`config.mk`:
```
export PLATFORM = ihp-sg13g2
export DESIGN_NAME = axi_traffic_initiator
export DESIGN_NICKNAME = d
export VERILOG_FILES = /design/src/rtl/axi_traffic_initiator.sv
export SDC_FILE = /design/constraint.sdc
export NUM_CORES = 1
export LEC_CHECK = 0
export BUFFER_PORTS_ARGS = -buffer_cell sg13g2_buf_2
export CAP_MARGIN = 10
export CORE_MARGIN = 20
export CORE_UTILIZATION = 54
export CTS_CLUSTER_SIZE = 7
export DETAILED_ROUTE_END_ITERATION = 6
export PLACE_DENSITY = 0.92
export SLEW_MARGIN = 25
export SYNTH_ARGS = -nofsm -noshare
export SYNTH_HDL_FRONTEND = slang
export SYNTH_SLANG_ARGS = --single-unit
```
`constraint.sdc`:
```
create_clock -name clk_i -period 6.33 [get_ports clk_i]
set_clock_uncertainty 0.1 [all_clocks]
set_input_delay 0.633 -clock clk_i [delete_from_list [all_inputs] [get_ports clk_i]]
set_output_delay 0.633 -clock clk_i [all_outputs]
set_load 0.03 [all_outputs]
```
`src/rtl/axi_traffic_initiator.sv`:
```
`timescale 1ns/1ps
`default_nettype none
// +----------------------------------------------------------------------------+
// | axi_traffic_initiator : AXI4 write-then-read-back burst traffic + checker   |
// | Revision: 1.0                                                               |
// +----------------------------------------------------------------------------+

package axi_traffic_initiator_pkg;
   localparam int unsigned AddrWidth = 48;
   localparam int unsigned DataWidth = 64;
   localparam int unsigned IdWidth   = 6;
   localparam int unsigned UserWidth = 2;

   typedef struct packed {
      logic [IdWidth-1:0]   id;
      logic [AddrWidth-1:0] addr;
      logic [7:0]           len;
      logic [2:0]           size;
      logic [1:0]           burst;
      logic                 lock;
      logic [3:0]           cache;
      logic [2:0]           prot;
      logic [3:0]           qos;
      logic [3:0]           region;
      logic [5:0]           atop;
      logic [UserWidth-1:0] user;
   } aw_chan_t;

   typedef struct packed {
      logic [DataWidth-1:0]   data;
      logic [DataWidth/8-1:0] strb;
      logic                   last;
      logic [UserWidth-1:0]   user;
   } w_chan_t;

   typedef struct packed {
      logic [IdWidth-1:0]   id;
      logic [1:0]           resp;
      logic [UserWidth-1:0] user;
   } b_chan_t;

   typedef struct packed {
      logic [IdWidth-1:0]   id;
      logic [AddrWidth-1:0] addr;
      logic [7:0]           len;
      logic [2:0]           size;
      logic [1:0]           burst;
      logic                 lock;
      logic [3:0]           cache;
      logic [2:0]           prot;
      logic [3:0]           qos;
      logic [3:0]           region;
      logic [UserWidth-1:0] user;
   } ar_chan_t;

   typedef struct packed {
      logic [IdWidth-1:0]   id;
      logic [DataWidth-1:0] data;
      logic [1:0]           resp;
      logic                 last;
      logic [UserWidth-1:0] user;
   } r_chan_t;

   typedef struct packed {
      aw_chan_t aw;
      logic     aw_valid;
      w_chan_t  w;
      logic     w_valid;
      logic     b_ready;
      ar_chan_t ar;
      logic     ar_valid;
      logic     r_ready;
   } axi_req_t;

   typedef struct packed {
      logic    aw_ready;
      logic    ar_ready;
      logic    w_ready;
      logic    b_valid;
      b_chan_t b;
      logic    r_valid;
      r_chan_t r;
   } axi_rsp_t;
endpackage

module axi_traffic_initiator #(
   parameter type                 axi_req_t = axi_traffic_initiator_pkg::axi_req_t,
   parameter type                 axi_rsp_t = axi_traffic_initiator_pkg::axi_rsp_t,
   parameter int unsigned         AddrWidth = 48,
   parameter int unsigned         DataWidth = 64,
   parameter int unsigned         IdWidth   = 6,
   parameter int unsigned         UserWidth = 2,
   parameter int unsigned         NumBeats  = 8,
   parameter int unsigned         NumBursts = 16,
   parameter logic [AddrWidth-1:0] BaseAddr = '0,
   parameter logic [31:0]         Seed      = 32'hA5A5_0000
) (
   input  logic        clk_i,
   input  logic        rst_i,
   input  logic        start_i,
   output axi_req_t    axi_req_o,
   input  axi_rsp_t    axi_rsp_i,
   output logic        busy_o,
   output logic        done_o,
   output logic [15:0] err_cnt_o
);

   localparam int unsigned   BytesPerBeat = DataWidth / 8;
   localparam int unsigned   SizeVal      = $clog2(BytesPerBeat);
   localparam int unsigned   BurstBytes   = NumBeats * BytesPerBeat;
   localparam int unsigned   BurstW       = $clog2(NumBursts + 1);
   localparam int unsigned   Copies       = DataWidth / 32;
   localparam logic [7:0]    LastBeat     = 8'(NumBeats - 1);
   localparam logic [BurstW-1:0] LastBurst = BurstW'(NumBursts - 1);

   typedef enum logic [2:0] {
      S_IDLE = 3'd0,
      S_AW   = 3'd1,
      S_W    = 3'd2,
      S_B    = 3'd3,
      S_AR   = 3'd4,
      S_R    = 3'd5,
      S_DONE = 3'd6
   } state_e;

   state_e               state_q, state_d;
   logic [7:0]           beat_q, beat_d;
   logic [BurstW-1:0]    burst_q, burst_d;
   logic [AddrWidth-1:0] addr_q, addr_d;   // base address of the current burst
   logic [AddrWidth-1:0] baddr_q, baddr_d; // address of the current beat
   logic [15:0]          err_q, err_d;
   logic                 busy_q, busy_d;
   logic                 done_q, done_d;
   axi_req_t             req_q, req_d;
   logic                 err_inc;
   logic                 err_clr;

   function automatic logic [DataWidth-1:0] beat_data(input logic [31:0] a);
      return {Copies{a ^ Seed}};
   endfunction

   always_comb begin
      state_d = state_q;
      beat_d  = beat_q;
      burst_d = burst_q;
      addr_d  = addr_q;
      baddr_d = baddr_q;
      err_inc = 1'b0;
      err_clr = 1'b0;
      unique case (state_q)
         S_IDLE, S_DONE: begin
            if (start_i) begin
               state_d = S_AW;
               beat_d  = '0;
               burst_d = '0;
               addr_d  = BaseAddr;
               baddr_d = BaseAddr;
               err_clr = 1'b1;
            end
         end
         S_AW: begin
            if (axi_rsp_i.aw_ready) state_d = S_W;
         end
         S_W: begin
            if (axi_rsp_i.w_ready) begin
               if (beat_q == LastBeat) begin
                  beat_d  = '0;
                  baddr_d = addr_q;
                  state_d = S_B;
               end else begin
                  beat_d  = beat_q + 8'd1;
                  baddr_d = baddr_q + AddrWidth'(BytesPerBeat);
               end
            end
         end
         S_B: begin
            if (axi_rsp_i.b_valid) begin
               state_d = S_AR;
               err_inc = (axi_rsp_i.b.resp != 2'b00) || (axi_rsp_i.b.id != '0);
            end
         end
         S_AR: begin
            if (axi_rsp_i.ar_ready) state_d = S_R;
         end
         S_R: begin
            if (axi_rsp_i.r_valid) begin
               err_inc = (axi_rsp_i.r.data != beat_data(baddr_q[31:0]))
                      || (axi_rsp_i.r.resp != 2'b00)
                      || (axi_rsp_i.r.id != '0)
                      || (axi_rsp_i.r.last != (beat_q == LastBeat));
               // An early rlast ends the burst just like the final counted beat.
               if (axi_rsp_i.r.last || (beat_q == LastBeat)) begin
                  beat_d  = '0;
                  burst_d = burst_q + BurstW'(1);
                  if (burst_q == LastBurst) begin
                     state_d = S_DONE;
                  end else begin
                     state_d = S_AW;
                     addr_d  = addr_q + AddrWidth'(BurstBytes);
                     baddr_d = addr_q + AddrWidth'(BurstBytes);
                  end
               end else begin
                  beat_d  = beat_q + 8'd1;
                  baddr_d = baddr_q + AddrWidth'(BytesPerBeat);
               end
            end
         end
         default: state_d = S_IDLE;
      endcase
   end

   always_comb begin
      if (err_clr) begin
         err_d = '0;
      end else if (err_inc && (err_q != 16'hFFFF)) begin
         err_d = err_q + 16'd1;
      end else begin
         err_d = err_q;
      end
   end

   assign busy_d = (state_d == S_AW) || (state_d == S_W) || (state_d == S_B)
                || (state_d == S_AR) || (state_d == S_R);
   assign done_d = (state_d == S_DONE);

   // Request is built from next-state values so every output comes straight from a flop.
   always_comb begin
      req_d = '0;
      unique case (state_d)
         S_AW: begin
            req_d.aw_valid = 1'b1;
            req_d.aw.addr  = addr_d;
            req_d.aw.len   = LastBeat;
            req_d.aw.size  = 3'(SizeVal);
            req_d.aw.burst = 2'b01;
         end
         S_W: begin
            req_d.w_valid = 1'b1;
            req_d.w.data  = beat_data(baddr_d[31:0]);
            req_d.w.strb  = '1;
            req_d.w.last  = (beat_d == LastBeat);
         end
         S_B:  req_d.b_ready = 1'b1;
         S_AR: begin
            req_d.ar_valid = 1'b1;
            req_d.ar.addr  = addr_d;
            req_d.ar.len   = LastBeat;
            req_d.ar.size  = 3'(SizeVal);
            req_d.ar.burst = 2'b01;
         end
         S_R:  req_d.r_ready = 1'b1;
         default: req_d = '0;
      endcase
   end

   always_ff @(posedge clk_i or posedge rst_i) begin
      if (rst_i) begin
         state_q <= S_IDLE;
         beat_q  <= '0;
         burst_q <= '0;
         addr_q  <= BaseAddr;
         baddr_q <= BaseAddr;
         err_q   <= '0;
         busy_q  <= 1'b0;
         done_q  <= 1'b0;
         req_q   <= '0;
      end else begin
         state_q <= state_d;
         beat_q  <= beat_d;
         burst_q <= burst_d;
         addr_q  <= addr_d;
         baddr_q <= baddr_d;
         err_q   <= err_d;
         busy_q  <= busy_d;
         done_q  <= done_d;
         req_q   <= req_d;
      end
   end

   logic w_unused;
   assign w_unused = ^{axi_rsp_i.b.user, axi_rsp_i.r.user};

   assign axi_req_o = req_q;
   assign busy_o    = busy_q;
   assign done_o    = done_q;
   assign err_cnt_o = err_q;

endmodule
`default_nettype wire

```
==> results.json <==
{
  "cts_resized": 0,
  "cts_setup_buffers": 0,
  "p_total_mw": 4.571,
  "drtIter0Drc": 771,
  "nets": 1763,
  "yosys.area.top_type_share_pct": 53.83,
  "metal2Wirelength_um": 27180,
  "timing.hold.ws_ps": 209.4,
  "fp.coreArea_um2": 40870,
  "cts_inserted_buffers": 45,
  "tap_cells": 0,
  "insertion_delay_ps": 310,
  "grt_pass1_wl_um": 79110,
  "cts_hold_buf": 0,
  "clk_pin_slew_worst_paths_ps": 20,
  "worst_path_most_repeated_cell": "buf_1",
  "detail-route-antenna-nets": 0,
  "seqPwrFrac_pct": 50.2,
  "final-setup-viol-count": 0,
  "cp.depth": 12,
  "drtPass1Iterations": 5,
  "cap_violations": 0,
  "rrSetupSlack_ps": 3630,
  "cp_top_family": "simple AND/OR/NAND/NOR gates",
  "grt_usage_pct": 11.64,
  "timing.rr.end": "axi_req_o[67]",
  "max_freq_mhz": 357.4,
  "detail_route.vias_per_cell": 6.499,
  "p_sw_share_pct": 24.14,
  "hold_violations": 0,
  "gp_congestion": 0.5873,
  "fillers": 1887,
  "drive_gt1_share_pct": 21.34,
  "yosysSeqAreaShare_pct": 53.83,
  "area_growth_pct": 17.76,
  "antenna_found_initial": 0,
  "io_buffers": 292,
  "num_antenna_cells": 0,
  "worstMarginPinSlew_ps": 543.2,
  "synthTopCellsByArea": "dfrbpq_1 (54%), buf_1 (6.0%), nor2_1 (5.0%)",
  "synthMostInstantiatedCell": "dfrbpq_1",
  "slew_headroom_pct": 78.34,
  "max-vdd-ir-drop_v": 0.002492,
  "drv_slew": 0,
  "yosysWarnings": 1,
  "startpoint_type": "input port",
  "p_int_mw": 3.466,
  "hold_class": "reg -> reg",
  "cts_sinks": 248,
  "overflow": 0,
  "place_area_um2": 24540,
  "required_ps": 6410,
  "r2r-start": "state_q[0]",
  "ys.flop_type": "dfrbpq_1",
  "setup_tns_ps": 0,
  "cp.arrival_ps": 2880,
  "ys_ff_latch": 248,
  "grt_pass1_vias": 10450,
  "powerDensity_nw_per_um2": 172.0,
  "crit_chain": "buf_2 -> nand2b_1 -> nor3_1 -> nor2b_1 -> a21oi_1 -> nand2b_1 -> nor2_1 -> nand3_1 -> buf_1 -> buf_1 -> buf_1 -> nor2_1",
  "min_period_over_period_pct": 44.20,
  "initial_core_util_pct": 55.23,
  "vias": 10870,
  "cts_tree": "done",
  "die-area_um2": 59750,
  "die_w_um": 244.4,
  "worst_path_largest_cell_delay_ps": 450,
  "wl_metal3_um": 23620,
  "status": "finished clean",
  "die_y_um": 244.4,
  "yosys-top-cells-count": "dfrbpq_1 (248), buf_1 (187), nor2_1 (157)",
  "ioPinCount": 367,
  "switchingPower_mw": 1.103,
  "synth_area_per_cell_um2": 16.26,
  "leakage_nw": 1087,
  "endpoint": "axi_req_o[67]",
  "post-route-min-period_ps": 2798,
  "r2r_cells": 11,
  "critPathBufInv": 4,
  "wire_per_inst_um": 32.70,
  "clockRootBuffer": "buf_8",
  "netlist-cell-type-count": 40,
  "final_area_um2": 26580,
  "grt_max_degree": 9,
  "drc": 0,
  "post-synth-top-area-cell": "dfrbpq_1",
  "startpoint": "axi_rsp_i[87]",
  "synth_cells": 1388,
  "wirelength_um": 54710,
  "cts_htree_levels": 3,
  "rsz0062_at_grt": "no",
  "cp_slowest_cell": "nor2b_1",
  "rows": 53,
  "critPathMaxFanout": 8,
  "place_hpwl_um": 43180,
  "synth_area_um2": 22570,
  "cts_max_path_buffers": 3,
  "dr_wl_metal4_um": 3817,
  "setup.worst_path.class": "in -> reg",
  "comb_power_share_pct": 16.9,
  "p_clk_share_pct": 32.9,
  "worstSetupEndpointType": "flop",
  "fanout_violations": 0,
  "min_from": "addr_q[0]"
}
[cells in the final DEF, fill, tap and decap left out, types with 2 or more instances in the layout]
master / synthesis / layout
dfrbpq_1: 248 / 248
nor4_1: 21 / 21
a22oi_1: 11 / 11
a221oi_1: 11 / 11
mux2_1: 20 / 20
buf_2: 17 / 292
and2_1: 65 / 65
nand2b_1: 13 / 13
nor3_1: 29 / 29
nor2_2: 4 / 4
xnor2_1: 22 / 22
buf_8: 9 / 9
or2_1: 7 / 7
a21o_1: 10 / 10
nand4_1: 43 / 43
or3_1: 15 / 15
nor2b_1: 18 / 18
a21oi_1: 79 / 79
or4_1: 3 / 3
inv_1: 84 / 84
tielo: 1 / 70
nor2_1: 157 / 157
nand2_1: 96 / 96
and4_1: 11 / 11
o21ai_1: 91 / 91
buf_16: 0 / 40
inv_2: 2 / 2
buf_1: 187 / 99
xor2_1: 33 / 33
nand3b_1: 12 / 12
and4_2: 2 / 2
nor4_2: 2 / 2
nand3_1: 40 / 40
and3_1: 8 / 8
[worst min-delay path by stage]
stage	end	slack [ps]	depth (start not counted)
after global placement	baddr_q[2]	190	2
after floorplan	addr_q[0]	170	2
after CTS	baddr_q[0]	200	2
after global routing	baddr_q[0]	230	2
final	baddr_q[0]	210	2
after detailed placement	addr_q[2]	190	2
[flip-flops by register name, summed over array words and instances (netlist names)]
name       flops
axi_req_o    134
addr_q        48
baddr_q       32
err_cnt_o     16
beat_q         8
burst_q        5
state_q        3
busy_o         1
done_o         1
[worst reg2reg max path, stage delays in order (launching register included)]
cell      delay [ps]
dfrbpq_1         180
buf_1            150
nor3_1           470
nor2b_1          460
a21oi_1          100
nand2b_1          70
nor2_1            60
nand3_1          230
buf_1            270
buf_1            210
buf_1            210
nor2_1            60
[through the flow]
stage,util [%],std cells,worst slack [ps]
CTS,65.03,1673,3589
global route,65.03,1673,3421
global placement,60.05,1623,3335
finish,65.03,1673,3532
floorplan,-,1457,1198
detailed placement,60.05,1623,3295
[power groups by stage]
stage | Combinational (mW) | Sequential, mW | Clock, mW
finish | 0.773 | 2.29 | 1.50
detailed placement | 0.758 | 2.31 | 0
global placement | 0.735 | 2.30 | 0
CTS | 0.765 | 2.29 | 1.51
floorplan | 0.502 | 2.35 | 0
global route | 0.834 | 2.30 | 1.57
[cells by family (layout without fill, tap and decap cells)]
| group | count (synthesis) | count (layout) | synth area share, % |
|---|---|---|---|
| AO/OA/AOI/OAI | 202 | 202 | 8.632 |
| XOR/XNOR | 55 | 55 | 3.537 |
| buffers and inverters | 311 | 527 | 10.50 |
| flip-flops | 248 | 248 | 53.83 |
| multiplexers | 21 | 21 | 1.696 |
| other | 1 | 70 | 0.03215 |
| AND/OR/NAND/NOR | 550 | 550 | 21.78 |
[final cells by class]
type / count / area [um2] / share of cell area [%]
multi-input cells: 828 / 8045 / 30.27
inverters: 86 / 471.7 / 1.775
tie cells: 70 / 508.0 / 1.911
clock inverters: 1 / 10.89 / 0.04096
flip-flops and latches: 248 / 12150 / 45.71
repair buffers: 391 / 3368 / 12.67
clock buffers: 49 / 2027 / 7.625
[metal layers]
metal   part of all wire (%)  track usage [%]
Metal2                    50            29.43
Metal3                    43            17.77
Metal5                  0.18          0.01176
Metal4                   7.0           0.6407
Power figures use the tool's default switching activity.
